==> src/rtl/bit_serial_pkg.sv <==
// Shared definitions for the bit-serial multiplier host.
//   W_DEFAULT    : default operand width
//   host_state_t : host FSM states
//   cnt_w()      : width of a counter that must reach 2W
package bit_serial_pkg;

  localparam int unsigned W_DEFAULT = 16;

  typedef enum logic [1:0] {
    IDLE,
    RUN,
    DONE
  } host_state_t;

  // Counter width able to hold the value 2*w.
  function automatic int unsigned cnt_w(input int unsigned w);
    return $clog2(2 * w + 1);
  endfunction

endpackage

==> src/rtl/bit_serial_deser.sv <==
// Right-shift serial-to-parallel collector.
// Each enabled cycle the incoming bit enters at the MSB and the register shifts
// right, so the first bit taken ends up at bit 0 after Width enabled cycles.
//   clk    : clock
//   rst    : asynchronous active-high reset (clears data)
//   clr    : synchronous clear, has priority over en
//   en     : take bit_in this cycle
//   bit_in : serial input bit
//   data   : collected parallel word
module bit_serial_deser #(
  parameter int unsigned Width = 32
) (
  input  logic             clk,
  input  logic             rst,
  input  logic             clr,
  input  logic             en,
  input  logic             bit_in,
  output logic [Width-1:0] data
);

  logic [Width-1:0] data_q;

  always_ff @(posedge clk or posedge rst) begin
    if (rst) begin
      data_q <= '0;
    end else if (clr) begin
      data_q <= '0;
    end else if (en) begin
      data_q <= {bit_in, data_q[Width-1:1]};
    end
  end

  assign data = data_q;

endmodule

==> src/rtl/bit_serial_mul_host.sv <==
// Initiator-side adapter for a bit-serial multiplier.
// Accepts a parallel operand pair, streams x to the multiplier LSB first,
// collects the serial product into 2W bits and returns it over valid/ready.
//   clk, rst             : clock, asynchronous active-high reset
//   in_valid/in_ready    : operand handshake; in_a, in_x operands
//   out_valid/out_ready  : product handshake; out_p = in_a * in_x (2W bits)
//   busy                 : high while an operation is in RUN or DONE
//   mul_a                : parallel multiplicand to the multiplier
//   mul_x_bit            : serial multiplier bit to the multiplier, LSB first
//   mul_y                : serial product bit from the multiplier, LSB first
module bit_serial_mul_host
  import bit_serial_pkg::*;
#(
  parameter int unsigned W = W_DEFAULT
) (
  input  logic           clk,
  input  logic           rst,
  input  logic           in_valid,
  output logic           in_ready,
  input  logic [W-1:0]   in_a,
  input  logic [W-1:0]   in_x,
  output logic           out_valid,
  input  logic           out_ready,
  output logic [2*W-1:0] out_p,
  output logic           busy,
  output logic [W-1:0]   mul_a,
  output logic           mul_x_bit,
  input  logic           mul_y
);

  localparam int unsigned CW = cnt_w(W);
  localparam logic [CW-1:0] CntLast = CW'(2 * W);

  host_state_t    state_q;
  logic [CW-1:0]  cnt_q;
  logic [W-1:0]   xsh_q;
  logic [W-1:0]   a_q;
  logic [2*W-1:0] psh;
  logic           accept;
  logic           capture;

  assign accept = (state_q == IDLE) && in_valid;
  // mul_y carries product bit k-1 during cnt=k, so nothing useful arrives at cnt=0.
  assign capture = (state_q == RUN) && (cnt_q != '0);

  always_ff @(posedge clk or posedge rst) begin
    if (rst) begin
      state_q <= IDLE;
      cnt_q   <= '0;
      xsh_q   <= '0;
      a_q     <= '0;
    end else begin
      unique case (state_q)
        IDLE: begin
          if (in_valid) begin
            a_q     <= in_a;
            xsh_q   <= in_x;
            cnt_q   <= '0;
            state_q <= RUN;
          end
        end
        RUN: begin
          // Zero fill keeps feeding 0s once x is used up, flushing the multiplier.
          xsh_q <= {1'b0, xsh_q[W-1:1]};
          if (cnt_q == CntLast) begin
            state_q <= DONE;
          end else begin
            cnt_q <= cnt_q + CW'(1);
          end
        end
        DONE: begin
          if (out_ready) begin
            state_q <= IDLE;
          end
        end
        default: state_q <= IDLE;
      endcase
    end
  end

  bit_serial_deser #(
    .Width(2 * W)
  ) u_psh (
    .clk   (clk),
    .rst   (rst),
    .clr   (accept),
    .en    (capture),
    .bit_in(mul_y),
    .data  (psh)
  );

  assign in_ready  = (state_q == IDLE) && !rst;
  assign out_valid = (state_q == DONE);
  assign out_p     = psh;
  assign busy      = (state_q != IDLE);
  assign mul_a     = a_q;
  assign mul_x_bit = ((state_q == RUN) && (cnt_q < CntLast)) ? xsh_q[0] : 1'b0;

endmodule
==> config.mk <==
export PLATFORM = ihp-sg13g2
export DESIGN_NAME = bit_serial_mul_host
export DESIGN_NICKNAME = d
export VERILOG_FILES = /design/src/rtl/bit_serial_pkg.sv /design/src/rtl/bit_serial_deser.sv /design/src/rtl/bit_serial_mul_host.sv
export SDC_FILE = /design/constraint.sdc
export NUM_CORES = 1
export LEC_CHECK = 0
export BUFFER_PORTS_ARGS = -buffer_cell sg13g2_buf_2
export CORE_MARGIN = 20
export CORE_UTILIZATION = 35
export DETAILED_ROUTE_END_ITERATION = 12
export SLEW_MARGIN = 20
export SYNTH_ARGS = -nofsm -noshare
export SYNTH_HDL_FRONTEND = slang
export SYNTH_SLANG_ARGS = --single-unit
==> constraint.sdc <==
create_clock -name clk -period 2.3 [get_ports clk]
set_input_delay 0.575 -clock clk [delete_from_list [all_inputs] [get_ports clk]]
set_output_delay 0.575 -clock clk [all_outputs]
set_load 0.02 [all_outputs]
==> results.toml, run 1 <==
[run_status]
status = "finished, violations left"
violations = "fanout limit"

[timing]
fin_worst_skew_ns = 0.00369
grt_setup_unrepaired = "no"
tns_ns = 0
worst_pin_slew_ns = 0.234
final-hold-violation-count = 0
max_freq_ghz = 0.635
setup_violations = 0
drv_slew = 0
drv_fanout = 1
finalCritPeriodShare_pct = 68.5
fin_crit_ns = 1.57
max-slew-margin-rel_pct = 90.7

[yosys]
synth_area_leaders = "dfrbpq_1 60%, mux2_1 25%, and2_1 5.4%"
yosys.area.top_type_share_pct = 60.4
synth_seq_cells = 72
yosysTopAreaCell = "dfrbpq_1"
netlist_area_sq_mm = 0.00584
ys_seq_area_share_pct = 60.4
synthCells = 243
synth_fp_nets = 280
ys.warnings.count = 1
avgSynthCellArea_sq_um = 24.0
synth.distinct_cells = 23

[floorplanning]
boundaryPins = 89
die_area_sq_mm = 0.0286
coreArea_sq_mm = 0.0160
die_y_microns = 169
fp-row-count = 33
tap_cells = 0
start_util_pct = 36.4
die_width_microns = 169

[routing]
drc = 0
via_per_inst = 5.56
first_iter_violations = 58
postRouteAntennaNets = 0
vias = 2092
wl_per_cell_microns = 27.7
drt-total-wl_mm = 10.4
first_pass_iters = 4

[clocking]
cts-root-buf = "buf_4"
clockBufferDepth = 2
path_clk_slew_ns = 0.03
postCtsSetupBuffers = 0
cts_tree = "done"
cts.sinks = 72
cts_resized = 0
clk_latency_ns = 0.34
cts_hold_buf = 0
htree_levels = 4
cts_made_buffers = 17

[critical_path]
arrival_ns = 1.00
r2r-start = "cnt_q[1]"
crit_path_max_fanout = 5
crit_type = "register to output pin"
crit_path_start = "state_q[1]"
crit_slowest_cell = "dfrbpq_1"
required_ns = 1.73
crit_family = "simple AND/OR/NAND/NOR gates"
slowest_delay_ns = 0.20
reg2reg_slack_ns = 0.95
cp_cell_sequence = "nand2b_1 -> nor2_1 -> and2_1 -> buf_2"
path_buf_inv = 1
crit_path_end_kind = "output pin"
critPathLaunchType = "register"

[pwr]
power_density_mw_per_mm2 = 716
vdd_drop_max_uv = 7800
leakage_nw = 600

[global_route]
track_usage_pct = 5.20
grtUsagemetal4_pct = 0
busiest_layer = "Metal2"
grt_max_degree = 17
grt_pass1_vias = 2401
grt_overflow = 0
grt_util_metal2_pct = 13.3
antenna_found_initial = 0
metal3_usage_pct = 8.12
grt_pass1_wl_mm = 16.3

[hold_path]
hp-start = "u_psh.data[0]"
hold_path.class = "register to register"

[layout]
nets = 407
layout-drive-gt1-share_pct = 28.7
regArea_sq_mm = 0.00353
design_area_sq_mm = 0.00715
num-fill-cells = 956
multiInputGateArea_sq_mm = 0.00210
synthToLayoutAreaGrowth_pct = 22.5
antennaDiodeCount = 0

[place]
dpl-instance-area_sq_mm = 0.00671
hpwl_mm = 7.98
gp_congestion = 0.522
port_buffers = 88

[job]
max_cap_viol_count = 0
==> cells in the final DEF (no fill, tap or decap), types with 5 or more instances in the layout <==
master	instances
buf_2	90
dfrbpq_1	72
mux2_1	79
o21ai_1	6
inv_1	14
nand2_1	5
buf_1	32
nor2_1	7
and2_1	35
buf_8	16
==> logic make-up after synthesis <==
| group | count (synthesis) | share of synthesized area, % |
|---|---|---|
| buffers and inverters | 20 | 3.51 |
| and+or+nand+nor | 59 | 9.11 |
| AOI/OAI and AO/OA | 12 | 2.14 |
| DFF | 72 | 60.4 |
| muxes | 79 | 24.6 |
| xor gates and xnor gates | 1 | 0.249 |
==> final cells by class <==
class | instances | share of cell area [%]
multi-input cells | 151 | 29.4
clock inverters | 8 | 0.609
inverters | 6 | 0.457
flip-flops and latches | 72 | 49.3
repair buffers | 122 | 14.7
clock buffers | 17 | 5.48
==> worst paths after layout <==
path                             endpoint  cells after the start
hold reg to reg             u_psh.data[0]                      1
setup reg to reg            u_psh.data[8]                      5
max in group asynchronous   u_psh.data[9]                      5
setup / recovery                mul_x_bit                      4
hold / removal              u_psh.data[0]                      1
min in group asynchronous  u_psh.data[20]                      3
==> metal layers <==
metal	part of all wire, %	wire length (microns)
Metal5	0	0
Metal4	0.47	49
Metal2	56	5810
Metal3	44	4540
==> registers in the layout, indices dropped and copies added (netlist names) <==
signal      cells
state_q         2
cnt_q           6
xsh_q          16
mul_a          16
u_psh.data     32
==> per-stage QoR <==
stage / utilization, % / instances / hold WS, ns / worst slack [ns] / power, mW
2_1_floorplan: - / 243 / 0.292 / 0.263 / 3.81
3_5_place_dp: 41.8 / 351 / 0.309 / 0.739 / 4.29
3_3_place_gp: 41.8 / 351 / 0.303 / 0.760 / 4.26
4_1_cts: 44.6 / 376 / 0.321 / 0.693 / 5.18
6_report: 44.6 / 376 / 0.317 / 0.725 / 5.12
5_1_grt: 44.6 / 376 / 0.325 / 0.627 / 5.39
==> where the power goes <==
group	internal (mW)	switching [mW]	total [mW]
clock network	0.534	0.342	0.877
registers	2.47	0.236	2.70
logic	0.868	0.671	1.54
==> worst reg2reg max path, stage delays in order, from the launching register on <==
cell and delay [ns]:
dfrbpq_1 0.23, or2_1 0.14, nor4_2 0.14, a21o_1 0.27, buf_1 0.26, mux2_1 0.21
==> Yosys cell counts (all sizes together) <==
| library cell | instances |
|---|---|
| mux2 | 79 |
| dfrbpq | 72 |
| and2 | 35 |
| buf | 14 |
| nor2 | 7 |
| inv | 6 |
| o21ai | 6 |
| nand2 | 5 |
| nand3 | 4 |
| a21o | 2 |
| a22oi | 2 |
| nand2b | 2 |
| nor2b | 2 |
| a21oi | 1 |
| a221oi | 1 |
| and4 | 1 |
| nor3 | 1 |
| nor4 | 1 |
| or2 | 1 |
| xor2 | 1 |
Power figures use the tool's default switching activity.
==> run 2, diff against run 1 <==
==> constraint.sdc (replaced) <==
create_clock -name clk -period 1.25 [get_ports clk]
set_input_delay 0.3125 -clock clk [delete_from_list [all_inputs] [get_ports clk]]
set_output_delay 0.3125 -clock clk [all_outputs]
set_load 0.02 [all_outputs]
==> run 2 against run 1 <==
The run still ends with fanout limit unresolved. Non-clock buffer count rose by 13. Via count is 2.7% higher. Design area grew 2.9%. Register-to-register slack got worse by 0.82 ns. Sequential power up 83%. Critical path type unchanged. Wire length up 1.2%. First-iteration DRC count shrank 3.4%. Largest cell class unchanged. Critical path depth unchanged. Global-route usage is essentially flat. Clock-buffer cell count unchanged.
==> results.toml, run 2 (synthesis results as in run 1) <==
[run_status]
status = "finished, violations left"
violations = "fanout limit"

[pwr]
report.power.total_mw = 9.55
power_density_mw_per_mm2 = 1300
clkPwrFrac_pct = 16.8
leakage_nw = 590
sw_frac_of_total_pct = 24.2
p_sw_mw = 2.32
pwr-share-seq_pct = 51.5
internal_power_mw = 7.24
vdd_drop_max_uv = 8730
pwr-share-comb_pct = 31.6

[clocking]
htree_levels = 4
clk_latency_ns = 0.33
cts-root-buf = "buf_4"
cts_tree = "done"
path_clk_slew_ns = 0.03
cts_made_buffers = 17
clockBufferDepth = 2
cts.sinks = 72

[layout]
layout-drive-gt1-share_pct = 33.7
fin_cells = 389
num-fill-cells = 951
antennaDiodeCount = 0
multiInputGateArea_sq_mm = 0.00211
largest_register_ffs = 32
regArea_sq_mm = 0.00353
design_area_sq_mm = 0.00736
synthToLayoutAreaGrowth_pct = 26.1
layout_common_cells = "98 x buf_2, 79 x mux2_1, 70 x dfrbpq_1, 35 x and2_1, 29 x buf_1"
nets = 420
final_common_cell = "buf_2"

[critical_path]
critPathLaunchType = "register"
crit_path_max_fanout = 5
crit_path_end_kind = "output pin"
r2r-start = "state_q[0]"
path_buf_inv = 1
crit_type = "register to output pin"
arrival_ns = 0.92
crit_slowest_cell = "dfrbpq_2"
required_ns = 0.94
reg2regPathDepth = 5
timing.rr.end = "xsh_q[7]"
reg2reg_slack_ns = 0.13
slowest_delay_ns = 0.21
crit_family = "simple AND/OR/NAND/NOR gates"
cp_cell_sequence = "nand2b_1 -> nor2_2 -> and2_1 -> buf_8"
critical_path_depth = 4
crit_path_end = "mul_x_bit"
crit_path_start = "state_q[0]"

[place]
dpl-instance-area_sq_mm = 0.00686
gp_congestion = 0.527
port_buffers = 88
post-place-ws_ns = 0.0472
hpwl_mm = 8.19
place_inst = 359

[timing]
fin_worst_skew_ns = 0.00299
max_freq_ghz = 0.813
max-slew-margin-rel_pct = 91.0
finalCritPeriodShare_pct = 98.4
setup_violations = 0
drv_fanout = 1
grt_setup_unrepaired = "yes"
worst_slack_ns = 0.0194
whs_ns = 0.175
final-hold-violation-count = 0
fin_crit_ns = 1.23
worst_pin_slew_ns = 0.225
drv_slew = 0

[global_route]
grt_overflow = 0
antenna_found_initial = 0
grt_pass1_vias = 2443
track_usage_pct = 5.25
grt_max_degree = 17
grt_pass1_wl_mm = 16.4

[floorplanning]
fp-row-count = 33
die_width_microns = 169
coreArea_sq_mm = 0.0160
die_y_microns = 169
start_util_pct = 36.4
tap_cells = 0
die_area_sq_mm = 0.0286
boundaryPins = 89

[routing]
first_pass_iters = 4
drt-total-wl_mm = 10.5
drc = 0
postRouteAntennaNets = 0
vias = 2148
via_per_inst = 5.52
first_iter_violations = 56
wl_per_cell_microns = 27.0

[hold_path]
hp-start = "in_a[11]"
hold_path.class = "input pin to register"

[job]
max_cap_viol_count = 0
run 2: power groups by stage:
| stage | logic (mW) | clock network [mW] | registers (mW) |
|---|---|---|---|
| final | 3.02 | 1.61 | 4.93 |
| after global routing | 3.28 | 1.75 | 5.03 |
| after CTS | 3.08 | 1.66 | 4.94 |
| after detailed placement | 3.02 | 0 | 4.97 |
| after global placement | 2.98 | 0 | 4.96 |
| after floorplan | 1.70 | 0 | 5.29 |
run 2: repair_timing:
item / 4_1_cts / 5_1_grt
setup buffers: 5 / 1
endpoints found under the setup margin: 3 / 9
resized for setup: 6 / 2
hold buffers: 0 / 0
pin swaps: 2 / 1
run 2: layer usage:
layer	global-route usage, %	vias to the layer above	routed length (microns)
Metal1	-	1180	-
Metal2	12.6	958	5590
Metal3	8.78	10	4870
Metal4	0	0	61
Metal5	0	-	0
run 2: layout make-up:
class,instances,area share (%)
flip-flops and latches,72,48.0
multi-input cells,151,28.7
repair buffers,135,16.9
clock buffers,17,5.33
clock inverters,8,0.592
inverters,6,0.493
run 2: worst min-delay path by stage:
stage	to	slack, ns	cells after the start
after CTS	xsh_q[15]	0.15	3
after global routing	mul_a[11]	0.14	2
final	mul_a[11]	0.17	2
after global placement	xsh_q[15]	0.31	2
after detailed placement	mul_a[8]	0.31	1
after floorplan	xsh_q[15]	0.29	2
run 2: metrics by stage:
stage	util, %	TNS [ns]
2_1_floorplan	-	0
3_3_place_gp	42.7	0
3_5_place_dp	42.7	0
4_1_cts	45.9	-0.0205
5_1_grt	45.9	-0.0645
6_report	45.9	0
==> run 3, diff against run 2 <==
--- a/config.mk
+++ b/config.mk
@@ -7,8 +7,10 @@
 export LEC_CHECK = 0
 export BUFFER_PORTS_ARGS = -buffer_cell sg13g2_buf_2
 export CORE_MARGIN = 20
-export CORE_UTILIZATION = 35
+export CORE_UTILIZATION = 48
 export DETAILED_ROUTE_END_ITERATION = 12
+export PLACE_DENSITY = 0.78
+export SETUP_SLACK_MARGIN = 0.02
 export SLEW_MARGIN = 20
 export SYNTH_ARGS = -nofsm -noshare
 export SYNTH_HDL_FRONTEND = slang
==> run 3 against run 2 <==
The run still ends with fanout limit unresolved. Hold slack worse by 0.016 ns. Power increased by 0.37%. Wire length fell by 2.3%. Clock-buffer cell count is the same. Final cell count decreased by 0.26%. Via count grew 0.14%. Clock skew barely moved. First-iteration DRC count is 34% higher. Worst setup slack improved by 0.0092 ns. Register-to-register slack got worse by 0.02 ns. Global-route usage increased by 1.3 points. Sequential share of layout area grew 0.059 points.
==> results.toml, run 3 (synthesis results as in run 1) <==
[pwr]
sw_frac_of_total_pct = 24.3
pwr-share-seq_pct = 51.3
vdd_drop_max_uv = 10500
pwr-share-comb_pct = 31.9
internal_power_mw = 7.25
leakage_nw = 321
power_density_mw_per_mm2 = 1300
p_sw_mw = 2.34
clkPwrFrac_pct = 16.8
report.power.total_mw = 9.59

[global_route]
grt_pass1_vias = 2411
antenna_found_initial = 0
grt_max_degree = 17
grt_pass1_wl_mm = 16.0
grt_overflow = 0
track_usage_pct = 6.53

[critical_path]
cp_cell_sequence = "nand2b_1 -> nor2_2 -> and2_1 -> buf_8"
crit_path_end_kind = "output pin"
path_buf_inv = 1
crit_type = "register to output pin"
crit_path_max_fanout = 4
slowest_delay_ns = 0.20
arrival_ns = 0.91
crit_family = "simple AND/OR/NAND/NOR gates"
required_ns = 0.94
crit_slowest_cell = "dfrbpq_2"
critPathLaunchType = "register"

[floorplanning]
die_y_microns = 150
boundaryPins = 89
coreArea_sq_mm = 0.0116
fp-row-count = 28
tap_cells = 0
die_width_microns = 150
start_util_pct = 50.2
die_area_sq_mm = 0.0226

[timing]
grt_setup_unrepaired = "yes"
fin_worst_skew_ns = 0.00307
drv_fanout = 1
max-slew-margin-rel_pct = 91.0
setup_violations = 0
fin_crit_ns = 1.22
finalCritPeriodShare_pct = 97.7
worst_pin_slew_ns = 0.226
drv_slew = 0
final-hold-violation-count = 0
max_freq_ghz = 0.819

[clocking]
cts_made_buffers = 17
path_clk_slew_ns = 0.03
cts.sinks = 72
htree_levels = 4
clockBufferDepth = 2
cts_tree = "done"
clk_latency_ns = 0.33
cts-root-buf = "buf_4"
cts_hold_buf = 0

[layout]
regArea_sq_mm = 0.00353
largest_register_ffs = 32
final_common_cell = "buf_2"
nets = 419
num-fill-cells = 580
multiInputGateArea_sq_mm = 0.00211
layout-drive-gt1-share_pct = 33.0
fin_cells = 388
antennaDiodeCount = 0
synthToLayoutAreaGrowth_pct = 25.9
layout_common_cells = "97 x buf_2, 79 x mux2_1, 70 x dfrbpq_1, 35 x and2_1, 30 x buf_1"

[routing]
via_per_inst = 5.54
vias = 2151
metal4_length_microns = 91
first_iter_violations = 75
wl_per_cell_microns = 26.5
postRouteAntennaNets = 0
drt-total-wl_mm = 10.3
wl_metal2_mm = 6.04
drc = 0
wl_metal3_mm = 4.15
first_pass_iters = 4

[run_status]
violations = "fanout limit"
status = "finished, violations left"

[place]
port_buffers = 88
gp_congestion = 0.536
hpwl_mm = 8.00
place_inst = 358

[hold_path]
hold_path.class = "input pin to register"

[job]
max_cap_viol_count = 0
run 3: changes by cell type in the layout (fill, tap and decap cells not counted), sizes merged:
| cell | before | now |
|---|---|---|
| buf | 152 | 151 |
run 3: final timing paths:
check / from / end / slack, ns / cells past startpoint
worst max register to register: state_q[0] / xsh_q[14] / 0.11 / 5
worst max-delay path: state_q[1] / mul_x_bit / 0.03 / 4
worst min register to register: mul_a[6] / mul_a[6] / 0.32 / 1
worst min-delay path: in_x[15] / xsh_q[15] / 0.16 / 3
min in group asynchronous: rst / state_q[1] / 0.23 / 2
max in group asynchronous: rst / u_psh.data[2] / 0.64 / 4
run 3: power groups by stage:
stage                     registers [mW]  clock network (mW)  logic (mW)
after floorplan                     5.29                   0        1.70
after global placement              4.94                   0        2.96
after global routing                5.01                1.74        3.31
after CTS                           4.94                1.64        3.04
after detailed placement            4.96                   0        3.02
final                               4.92                1.61        3.06
run 3: tightest hold or removal path: cells and delay by family:
| kind | cells | cell delay, ns |
|---|---|---|
| buffers and inverters | 2 | 0.09 |
| AO/OA/AOI/OAI | 1 | 0.06 |
run 3: per-layer routing:
layer | GRT usage [%] | up-vias | share of wire [%]
Metal5 | 0 | - | 0
Metal3 | 9.47 | 14 | 40
Metal1 | - | 1179 | -
Metal2 | 17.7 | 958 | 59
Metal4 | 0 | 0 | 0.89
run 3: metrics by stage:
stage	hold slack, ns	area, sq um	setup slack, ns	TNS (ns)	utilization, %
global route	0.135	7350	-0.0625	-0.0625	63.2
CTS	0.150	7290	0.00207	0	62.6
detailed placement	0.308	6830	-0.00331	-0.00463	58.7
finish	0.159	7350	0.0287	0	63.2
floorplan	0.292	5840	0.105	0	-
global placement	0.306	6830	0.00355	0	58.7
run 3: layout make-up:
class                           instances  area share (%)
Inverter                                6           0.469
Multi-Input combinational cell        151            28.8
Sequential cell                        72            48.0
Timing Repair Buffer                  134            16.8
Clock buffer                           17            5.33
Clock inverter                          8           0.592
run 3: repair_timing:
action | in CTS | in global routing
resized for setup | 4 | 2
setup endpoints to repair | 10 | 7
hold endpoints to repair | 0 | 0
pin swaps | 0 | 3
setup buffers | 1 | 4
